<file path="src/rtl/car_motion_ctrl_if.sv">
// Request-processor <-> car motion controller signal bundle.
// The master side (request processor / door timer) drives the needs, the
// request mask and endOpen; the slave side (motion controller) returns the
// car position, direction and door/motion status.
interface car_motion_ctrl_if;
  logic       up_need;
  logic       down_need;
  logic [3:0] allReq_reg;
  logic       endOpen;
  logic [3:0] position;
  logic [1:0] floor_num;
  logic [1:0] ud_mode;
  logic       StOpen;
  logic       moving;

  modport master (
    output up_need, down_need, allReq_reg, endOpen,
    input  position, floor_num, ud_mode, StOpen, moving
  );

  modport slave (
    input  up_need, down_need, allReq_reg, endOpen,
    output position, floor_num, ud_mode, StOpen, moving
  );
endinterface

</file>
<file path="src/rtl/car_motion_ctrl.sv">
// Car motion controller: moves the car one floor at a time in the direction
// requested by the request processor, stops at requested floors or at the end
// of travel, runs a door cycle, then resumes, reverses or goes idle.
// All outputs are registered (Moore style).
module car_motion_ctrl #(
  parameter int FLOOR_TICKS = 8
) (
  input logic            clk,
  input logic            rst_n,
  car_motion_ctrl_if.slave bus
);

  typedef enum logic [2:0] {
    IDLE     = 3'd0,
    MOVE     = 3'd1,
    ARRIVE   = 3'd2,
    DOOR     = 3'd3,
    DOOR_END = 3'd4
  } state_t;

  localparam logic [1:0] UD_STOP = 2'b00;
  localparam logic [1:0] UD_UP   = 2'b01;
  localparam logic [1:0] UD_DOWN = 2'b10;

  localparam logic [6:0] CNT_LAST = 7'(FLOOR_TICKS - 1);

  state_t     state_q, state_d;
  logic [3:0] pos_q, pos_d;
  logic [1:0] floor_q, floor_d;
  logic [1:0] ud_q, ud_d;
  logic       stopen_q, stopen_d;
  logic       moving_q, moving_d;
  logic [6:0] cnt_q, cnt_d;

  // Direction-relative view of the needs and shaft ends.
  logic going_up;
  logic dir_need;
  logic opp_need;
  logic dir_end;
  logic opp_end;

  assign going_up = (ud_q == UD_UP);
  assign dir_need = going_up ? bus.up_need : bus.down_need;
  assign opp_need = going_up ? bus.down_need : bus.up_need;
  assign dir_end  = going_up ? pos_q[3] : pos_q[0];
  assign opp_end  = going_up ? pos_q[0] : pos_q[3];

  // Next-state and next-output logic for the motion FSM.
  always_comb begin
    state_d = state_q;
    pos_d   = pos_q;
    floor_d = floor_q;
    ud_d    = ud_q;
    cnt_d   = cnt_q;

    case (state_q)
      IDLE: begin
        ud_d = UD_STOP;
        if (bus.up_need && !pos_q[3]) begin
          state_d = MOVE;
          ud_d    = UD_UP;
          cnt_d   = '0;
        end else if (bus.down_need && !pos_q[0]) begin
          state_d = MOVE;
          ud_d    = UD_DOWN;
          cnt_d   = '0;
        end
      end

      MOVE: begin
        if (cnt_q == CNT_LAST) begin
          cnt_d   = '0;
          state_d = ARRIVE;
          // Shift guards keep the position one-hot even if ud_q were stale.
          if (going_up && !pos_q[3]) begin
            pos_d   = pos_q << 1;
            floor_d = floor_q + 2'd1;
          end else if (!going_up && !pos_q[0]) begin
            pos_d   = pos_q >> 1;
            floor_d = floor_q - 2'd1;
          end
        end else begin
          cnt_d = cnt_q + 7'd1;
        end
      end

      ARRIVE: begin
        if (((bus.allReq_reg & pos_q) != 4'b0000) || dir_end || !dir_need) begin
          state_d = DOOR;
        end else begin
          state_d = MOVE;
          cnt_d   = '0;
        end
      end

      DOOR: begin
        if (bus.endOpen) begin
          state_d = DOOR_END;
        end
      end

      DOOR_END: begin
        if (dir_need && !dir_end) begin
          state_d = MOVE;
          cnt_d   = '0;
        end else if (opp_need && !opp_end) begin
          state_d = MOVE;
          ud_d    = going_up ? UD_DOWN : UD_UP;
          cnt_d   = '0;
        end else begin
          state_d = IDLE;
          ud_d    = UD_STOP;
        end
      end

      default: begin
        state_d = IDLE;
        ud_d    = UD_STOP;
        cnt_d   = '0;
      end
    endcase

    // Door request and motion flag follow the state being entered.
    stopen_d = (state_d == DOOR);
    moving_d = (state_d == MOVE);
  end

  // State and registered-output update with asynchronous reset.
  always_ff @(posedge clk or negedge rst_n) begin
    if (!rst_n) begin
      state_q  <= IDLE;
      pos_q    <= 4'b0001;
      floor_q  <= 2'd0;
      ud_q     <= UD_STOP;
      stopen_q <= 1'b0;
      moving_q <= 1'b0;
      cnt_q    <= '0;
    end else begin
      state_q  <= state_d;
      pos_q    <= pos_d;
      floor_q  <= floor_d;
      ud_q     <= ud_d;
      stopen_q <= stopen_d;
      moving_q <= moving_d;
      cnt_q    <= cnt_d;
    end
  end

  assign bus.position  = pos_q;
  assign bus.floor_num = floor_q;
  assign bus.ud_mode   = ud_q;
  assign bus.StOpen    = stopen_q;
  assign bus.moving    = moving_q;

endmodule

</file>
<file path="src/flat_wrapper.sv">
// flat-port wrapper written by rule: the top's interface ports become plain ports
module car_motion_ctrl_flat 
#(
  parameter int FLOOR_TICKS = 8
)
  (clk, rst_n, bus_up_need, bus_down_need, bus_allReq_reg, bus_endOpen, bus_position, bus_floor_num, bus_ud_mode, bus_StOpen, bus_moving);
  car_motion_ctrl_if bus_i ();
  input logic clk;
  input logic rst_n;
  input wire logic [$bits(bus_i.up_need)-1:0] bus_up_need;
  input wire logic [$bits(bus_i.down_need)-1:0] bus_down_need;
  input wire logic [$bits(bus_i.allReq_reg)-1:0] bus_allReq_reg;
  input wire logic [$bits(bus_i.endOpen)-1:0] bus_endOpen;
  output wire logic [$bits(bus_i.position)-1:0] bus_position;
  output wire logic [$bits(bus_i.floor_num)-1:0] bus_floor_num;
  output wire logic [$bits(bus_i.ud_mode)-1:0] bus_ud_mode;
  output wire logic [$bits(bus_i.StOpen)-1:0] bus_StOpen;
  output wire logic [$bits(bus_i.moving)-1:0] bus_moving;
  assign bus_i.up_need = bus_up_need;
  assign bus_i.down_need = bus_down_need;
  assign bus_i.allReq_reg = bus_allReq_reg;
  assign bus_i.endOpen = bus_endOpen;
  assign bus_position = bus_i.position;
  assign bus_floor_num = bus_i.floor_num;
  assign bus_ud_mode = bus_i.ud_mode;
  assign bus_StOpen = bus_i.StOpen;
  assign bus_moving = bus_i.moving;
  car_motion_ctrl #(.FLOOR_TICKS(FLOOR_TICKS)) u_core (.clk(clk), .rst_n(rst_n), .bus(bus_i));
endmodule
</file>
<file path="config.mk">
export PLATFORM = ihp-sg13g2
export DESIGN_NAME = car_motion_ctrl_flat
export DESIGN_NICKNAME = d
export VERILOG_FILES = /design/src/rtl/car_motion_ctrl_if.sv /design/src/rtl/car_motion_ctrl.sv /design/src/flat_wrapper.sv
export SDC_FILE = /design/constraint.sdc
export NUM_CORES = 1
export LEC_CHECK = 0
export ABC_AREA = 0
export ABC_CLOCK_PERIOD_IN_PS = 1250
export BUFFER_PORTS_ARGS = -buffer_cell sg13g2_buf_4
export CORE_MARGIN = 24
export CORE_UTILIZATION = 50
export CTS_BUF_LIST = sg13g2_buf_2
export DETAILED_ROUTE_END_ITERATION = 12
export PLACE_DENSITY_LB_ADDON = 0.12
export SETUP_SLACK_MARGIN = 0.02
export SLEW_MARGIN = 15
export SYNTH_ARGS = -nofsm -noshare
export SYNTH_HDL_FRONTEND = slang
export SYNTH_SLANG_ARGS = --single-unit
</file>
<file path="constraint.sdc">
create_clock -name clk -period 1.25 [get_ports clk]
set_clock_uncertainty 0.2 [all_clocks]
set_input_delay 0.25 -clock clk [delete_from_list [all_inputs] [get_ports clk]]
set_output_delay 0.25 -clock clk [all_outputs]
set_load 0.005 [all_outputs]
</file>
Word level (Yosys, flattened, before mapping):

Index checks and enable logic that the tools add are counted.

* add/subtract/negate cells: 3
* equal/unequal tests: 12
* mux-type cells: 29
* bitwise gates (word level): 3
* reduce and logical (&&, ||, !) cells: 21

Operators with widths (count)
* 2-to-1 mux 7 bit: 6
* one-hot mux 7 bit (5 select lines): 1
* 2-to-1 mux 2 bit: 8
* 2-to-1 mux 3 bit: 5
* one-hot mux 3 bit (5 select lines): 1
* equality test 3 x 2 -> 1 bit (second input constant): 3
* 2-to-1 mux 4 bit: 2
* adder 7 x 1 -> 7 bit (second input constant): 1
* equality test 7 x 3 -> 1 bit (second input constant): 1
* equality test 3 x 1 -> 1 bit (second input constant): 2
* logical AND 1 bit: 6
* zero test 1 bit: 6
* != test 3 x 1 -> 1 bit (second input constant): 2
* one-hot mux 2 bit (3 select lines): 1
* 2-to-1 mux 1 bit: 5
* AND 4 bit: 1
* != test 2 bit (second input constant): 2
* AND reduction 4 bit: 1
* nonzero test 4 bit: 1
* equality test 3 bit (second input constant): 1
* zero test 3 bit: 1
* AND reduction 3 bit: 1
* OR reduction 3 bit: 1
* adder 2 x 1 -> 2 bit (second input constant): 1
* 6 further kinds: 8

* register bits after elaboration: 20
* bits of input ports: 9
* output and inout port bits: 10

Depth between registers and ports, before layout:

Gate-level depths: netlist (run 1).

* depth in word-level cells: 8
* gate-level depth with buffers: 7
* mapped depth without buffers: 6

Least setup slack after synthesis (run 1):

No wires, ideal clock.

* path kind: register to register
* start: register u_core.cnt_q[0]
* end: register u_core.floor_q[0] (netlist: u_core.bus.floor_num[0])
* setup time: 0.124 ns
* arrival: 0.917 ns
* required time: 0.926 ns
* setup slack: 0.009 ns
* cell stages (with the launch flop): 8
* buffers on the path: 2
* cell sequence: dfrbpq_1 -> and3_1 -> buf_2 -> and4_1 -> buf_8 -> o21ai_1 -> a21oi_2 -> xor2_1

* longest elaborated chain between the ends: 2

Ends and longest elaborated chain
* start: declaration: RTL line car_motion_ctrl.sv:33 `logic [6:0] cnt_q, cnt_d;`
* start signal: assignment: RTL line car_motion_ctrl.sv:145 `cnt_q <= cnt_d;`
* equality test 7 x 3 -> 1 bit: RTL line car_motion_ctrl.sv:71 `if (cnt_q == CNT_LAST) begin`
* AND reduction 3 bit (no source line)
* end signal: assignment: RTL line car_motion_ctrl.sv:141 `floor_q <= floor_d;`
* end: declaration: RTL line car_motion_ctrl.sv:29 `logic [1:0] floor_q, floor_d;`

No other way between the ends.
A chain may end at the register's enable or synchronous reset.

Final worst setup path (run 1):

* start: register u_core.cnt_q[3]
* end: register u_core.floor_q[0] (netlist: u_core.bus.floor_num[0])

The elaborated chain is that of the path after synthesis.

==> impl_metrics.tcl, run 1 <==
set metrics [dict create \
    place_ws_ns -0.00747 \
    crit_end "u_core.bus.floor_num[0]" \
    drt_iter0_markers 61 \
    cts-root-buf "buf_2" \
    fmax_ghz 0.828 \
    power_mw 2.53 \
    start_util 0.527 \
    drv_fanout 0 \
    yosys.area.top_type_share 0.486 \
    finish.utilization 0.679 \
    p_sw_mw 0.751 \
    layout_setup_ws_ns 0.0417 \
    r2r-end "u_core.bus.floor_num[0]" \
    min_period_ns 1.21 \
    n_antenna_cell 0 \
    regToRegSetupSlack_ns 0.04 \
    slew_violations 0 \
    seqPwrFrac 0.506 \
    grtUsageTotal 0.0453 \
    synthTopCellsByArea "dfrbpq_1, a21oi_1, o21ai_1, nor2_1, nand2_1" \
    netlist_area_sq_um 2020 \
    dp.final_hpwl_microns 3050 \
    synthFlopType "dfrbpq_1" \
    synth.top_cells.by_count "dfrbpq_1, a21oi_1, o21ai_1" \
    synth_nets 141 \
    placement.cell_area_sq_um 2410 \
    io_buffers 18 \
    worst_path_max_delay_cell "and4_2" \
    ys_ff_latch 20 \
    vias_per_cell 5.92 \
    swShare 0.297 \
    tapCellCount 0 \
    slowest_delay_ns 0.27 \
    firstDrtPassIters 4 \
    synth_cell_types 26 \
    die_h_microns 112 \
    setup_viol 0 \
    area_growth_pct 29.0 \
    cp-startpoint "u_core.cnt_q[3]" \
    grt_max_degree 9 \
    h-tree-depth 2 \
    cap_violations 0 \
    crit_path_cell_trace "nor4_2, and4_2, o21ai_1, a21oi_2, xor2_1" \
    fin_crit_sh 0.967 \
    synthCells 132 \
    crit_fanout 7 \
    path_depth 5 \
    worst_pin_slew_ns 0.223 \
    cts_tree "done" \
    critPathLaunchType "flip-flop" \
    stdcell_area_sq_um 2600 \
    ys_warn_count 1 \
    grt_pass1_wl_microns 6360 \
    yosysSeqAreaShare 0.486 \
    antenna_found_initial 0 \
    end_kind "flip-flop" \
    core_sq_um 3830 \
    stdcell_count 185 \
    worst-r2r-cell-count 5 \
    gp_congestion 0.526 \
    drive_gt1_frac 0.270 \
    dr_wl_metal4_microns 161 \
    rows 16 \
    dpl.cell_count 170 \
    clk_latency_ns 0.20 \
    yosysMostFrequentCell "dfrbpq_1" \
    combPwrFrac 0.389 \
    p_leak_nw 91.2 \
    cts-buffers-inserted 5 \
    drt_wl_total_microns 3880 \
    hold_viol 0 \
    wl_metal2_microns 2070 \
    avgSynthCellArea_sq_um 15.3 \
    crit_type "reg -> reg" \
    slew_headroom 0.911 \
    status "complete, no violations" \
    yosysTopAreaCell "dfrbpq_1" \
    cp.arrival_ns 1.08 \
    fin_nets 193 \
    grt_pass1_vias 1060 \
    path_buf_inv 0 \
    rr_startpoint "u_core.cnt_q[3]" \
    vias 1096 \
    irDropWorstVdd_v 0.0104 \
    die_w_microns 112 \
    rsz0062_at_grt "yes" \
    critPathTopFamily "simple AND/OR/NAND/NOR gates" \
    path_clk_slew_ns 0.06 \
    ant_nets 0 \
    hold_path_class "in -> async" \
    pin_count 19 \
    dr_wl_metal3_microns 1650 \
    power_density_nw_per_um2 971 \
    cp.required_ns 1.12 \
    p_int_mw 1.78 \
    gr-total-overflow 0 \
    p_clk_frac 0.104 \
    cts.path.max_buffers 2 \
    cts_sinks 20 \
    die-area_sq_um 12400 \
    drc 0 \
    routedWlPerCell_microns 21.0 \
]
==> layout make-up <==
| type | instances | area, sq um |
|---|---|---|
| Multi-Input combinational cell | 99 | 976 |
| Timing Repair Buffer | 49 | 513 |
| Clock buffer | 8 | 72.6 |
| Fill cell | 200 | 1230 |
| Inverter | 9 | 49.0 |
| Sequential cell | 20 | 991 |
==> sequential cells by signal, summed over array words and instances (netlist names) <==
register and count:
u_core.state_q 3, u_core.cnt_q 7, u_core.bus.position 4, u_core.bus.ud_mode 2, u_core.bus.StOpen 1, u_core.bus.moving 1, u_core.bus.floor_num 2
==> per-stage QoR <==
step,hold WS [ns],setup TNS (ns)
6_report,0.0610,0
5_1_grt,0.0389,-0.0538
4_1_cts,0.00704,0
3_5_place_dp,0.0734,-0.00747
3_3_place_gp,0.0708,-0.0249
2_1_floorplan,0.0635,0
==> layout by cell type (no fill, tap or decap), drive strengths merged <==
cell type and instances:
a21o 1, a21oi 16, a221oi 1, a22oi 5
and2 5, and3 3, and4 1, buf 56
dfrbpq 20, dlygate4sd3 1, inv 9, mux2 1
nand2 10, nand2b 6, nand3 6, nand4 2
nor2 14, nor2b 5, nor3 2, nor4 1
o21ai 15, or2 2, or3 1, xor2 2
==> metal layers <==
metal   share of wire  GRT usage  vias up
Metal1              -          -      577
Metal2           0.53      0.120      471
Metal3           0.43     0.0678       48
Metal4          0.042          0        0
Metal5              0          0        -
==> worst min-delay path by stage <==
stage	endpoint	slack (ns)	cells after the start	from
2_1_floorplan	u_core.bus.floor_num[1]	0.06	1	u_core.bus.floor_num[1]
3_3_place_gp	u_core.bus.floor_num[1]	0.07	1	u_core.bus.floor_num[1]
3_5_place_dp	u_core.bus.floor_num[1]	0.07	1	u_core.bus.floor_num[1]
4_1_cts	u_core.state_q[2]	0.007	2	bus_endOpen
5_1_grt	u_core.cnt_q[4]	0.04	1	rst_n
6_report	u_core.cnt_q[5]	0.06	1	rst_n
==> logic make-up after synthesis <==
logic type | share of synthesized area
AND/OR/NAND/NOR | 0.259
flip-flops | 0.486
AO/OA/AOI/OAI | 0.182
XOR/XNOR | 0.0144
multiplexers | 0.00899
buffers and inverters | 0.0495
==> power groups by stage <==
stage | Sequential [mW] | Combinational, mW | Clock (mW)
final | 1.28 | 0.984 | 0.264
after global routing | 1.30 | 1.11 | 0.298
after CTS | 1.27 | 0.950 | 0.271
after detailed placement | 1.28 | 0.938 | 0
after global placement | 1.28 | 0.913 | 0
after floorplan | 1.30 | 0.522 | 0
==> repair_timing <==
item	4_1_cts	5_1_grt
resized for setup	2	14
cloned	0	0
setup endpoints to repair	3	14
hold buffers	0	1
pin swaps	1	7
setup buffers	0	6
hold endpoints to repair	0	1
(Power assumes the default switching activity.)
==> run 2, diff against run 1 <==
--- a/config.mk
+++ b/config.mk
@@ -8,6 +8,6 @@
 export ABC_AREA = 0
-export ABC_CLOCK_PERIOD_IN_PS = 1250
+export ABC_CLOCK_PERIOD_IN_PS = 1600
 export BUFFER_PORTS_ARGS = -buffer_cell sg13g2_buf_4
 export CORE_MARGIN = 24
-export CORE_UTILIZATION = 50
+export CORE_UTILIZATION = 49
 export CTS_BUF_LIST = sg13g2_buf_2
==> constraint.sdc (replaced) <==
create_clock -name clk -period 1.6 [get_ports clk]
set_clock_uncertainty 0.2 [all_clocks]
set_input_delay 0.32 -clock clk [delete_from_list [all_inputs] [get_ports clk]]
set_output_delay 0.32 -clock clk [all_outputs]
set_load 0.1 [all_outputs]
==> run 2 against run 1 <==
  * Sequential power decreased by 19%
  * Die area is 1.2% higher
  * Critical path depth unchanged
  * Largest cell class unchanged
  * Cell count fell by 15%
  * Non-clock buffer count decreased by 25
  * Total power down 16%
  * Fmax shrank 13%
  * Combinational power shrank 6.6%
  * Largest power group unchanged
  * Sequential share of layout area rose by 4.2 points
  * Global-route usage barely moved
  * Critical path type unchanged
  * Hold slack gained 0.021 ns
==> impl_metrics.tcl, run 2 (synthesis results as in run 1) <==
set metrics [dict create \
    status "complete, no violations" \
    drt_iter0_markers 54 \
    fill_cells 214 \
    clk_latency_ns 0.19 \
    slew_violations 0 \
    grt_util_metal2 0.119 \
    fin_tns_setup_ns 0 \
    die-area_sq_um 12600 \
    end_kind "flip-flop" \
    vias_per_cell 6.40 \
    grt.busiest_layer "Metal2" \
    h-tree-depth 2 \
    cp.arrival_ns 1.27 \
    cts.path.max_buffers 2 \
    vias 1005 \
    area_growth_pct 14.8 \
    critPathTopFamily "simple AND/OR/NAND/NOR gates" \
    tapCellCount 0 \
    drc 0 \
    path_clk_slew_ns 0.06 \
    io_buffers 18 \
    fin_nets 168 \
    cts-root-buf "buf_2" \
    slowest_delay_ns 0.29 \
    path_buf_inv 0 \
    setup_viol 0 \
    core_sq_um 3860 \
    gp_congestion 0.518 \
    n_antenna_cell 0 \
    rows 16 \
    die_w_microns 112 \
    cts-buffers-inserted 5 \
    firstDrtPassIters 4 \
    crit_path_cell_trace "and3_1, and4_1, o21ai_1, a21oi_2, xor2_1" \
    grtUsageTotal 0.0452 \
    crit_type "reg -> reg" \
    ant_nets 0 \
    drv_fanout 0 \
    stdcell_count 157 \
    min_period_ns 1.39 \
    pin_count 19 \
    critPathLaunchType "flip-flop" \
    use_metal3 0.0681 \
    hold_viol 0 \
    die_h_microns 112 \
    stdcell_area_sq_um 2320 \
    cap_violations 0 \
    fmax_ghz 0.718 \
    cp.required_ns 1.47 \
    grt_pass1_wl_microns 6130 \
    placement.cell_area_sq_um 2270 \
    fin_crit_sh 0.871 \
    worst_path_max_delay_cell "and4_1" \
    irDropWorstVdd_v 0.00785 \
    p_leak_nw 108 \
    start_util 0.523 \
    grtUsagemetal4 0 \
    grt_max_degree 9 \
    layout_common_cells "dfrbpq_1, buf_4, a21oi_1, o21ai_1, nor2_1" \
    dpl.cell_count 152 \
    power_density_nw_per_um2 916 \
    routedWlPerCell_microns 23.3 \
    rsz0062_at_grt "no" \
    worst_pin_slew_ns 0.249 \
    cts_sinks 20 \
    largest_register_ffs 7 \
    ctsResizeCount 0 \
    cts_tree "done" \
    drt_wl_total_microns 3650 \
    top_register "u_core.cnt_q" \
    crit_fanout 8 \
    drive_gt1_frac 0.166 \
    grt_pass1_vias 985 \
    cts_hold_buf 0 \
    final_common_cell "dfrbpq_1" \
    hold_path_class "reg -> reg" \
    dp.final_hpwl_microns 2940 \
    slew_headroom 0.901 \
    gr-total-overflow 0 \
    antenna_found_initial 0 \
    postCtsSetupBuffers 0 \
]
[run 2: cell types whose count changed in the layout (fill, tap and decap cells not counted), sizes merged]
| cell | delta |
|---|---|
| dlygate4sd3 | -1 |
| buf | -27 |
[run 2: path summary, 6_finish.rpt]
path	from	endpoint	slack, ns	cells after the start
max	u_core.cnt_q[0]	u_core.bus.floor_num[0]	0.21	5
min	u_core.bus.floor_num[1]	u_core.bus.floor_num[1]	0.08	1
max reg2reg	u_core.cnt_q[0]	u_core.bus.floor_num[0]	0.21	5
max in group asynchronous	rst_n	u_core.state_q[1]	0.80	2
min in group asynchronous	rst_n	u_core.cnt_q[5]	0.12	1
min reg2reg	u_core.bus.floor_num[1]	u_core.bus.floor_num[1]	0.08	1
[run 2: through the flow]
stage | util | hold WS, ns | power (mW) | setup slack, ns
floorplan | - | 0.0896 | 1.73 | 0.0794
global placement | 0.588 | 0.0685 | 1.95 | 0.225
detailed placement | 0.588 | 0.0707 | 1.98 | 0.160
CTS | 0.600 | 0.0873 | 2.14 | 0.193
global route | 0.600 | 0.0692 | 2.26 | 0.0589
finish | 0.600 | 0.0821 | 2.12 | 0.207
[run 2: layer usage]
| layer | wire length, microns | vias to the layer above |
|---|---|---|
| Metal3 | 1600 | 28 |
| Metal1 | - | 522 |
| Metal4 | 124 | 0 |
| Metal5 | 0 | - |
| Metal2 | 1930 | 455 |
[run 2: layout make-up]
class / count / area [sq um] / area share
sequential: 20 / 980 / 0.423
inverter: 9 / 49.0 / 0.0211
clock buffer: 5 / 45.4 / 0.0196
timing repair buffer: 24 / 305 / 0.132
multi-input combinational: 99 / 938 / 0.405
[run 2: worst reg2reg max path, delay by kind of cell, from the launching register on]
| family | cells | stage delay [ns] |
|---|---|---|
| flip-flops | 1 | 0.24 |
| AND/OR/NAND/NOR | 2 | 0.51 |
| XOR/XNOR | 1 | 0.11 |
| AO/OA/AOI/OAI | 2 | 0.22 |
[run 2: power breakdown]
| part | total [mW] | internal, mW | switching [mW] |
|---|---|---|---|
| Clock | 0.165 | 0.0622 | 0.103 |
| Combinational | 0.919 | 0.297 | 0.622 |
| Sequential | 1.04 | 0.915 | 0.124 |
| Total | 2.12 | 1.27 | 0.848 |
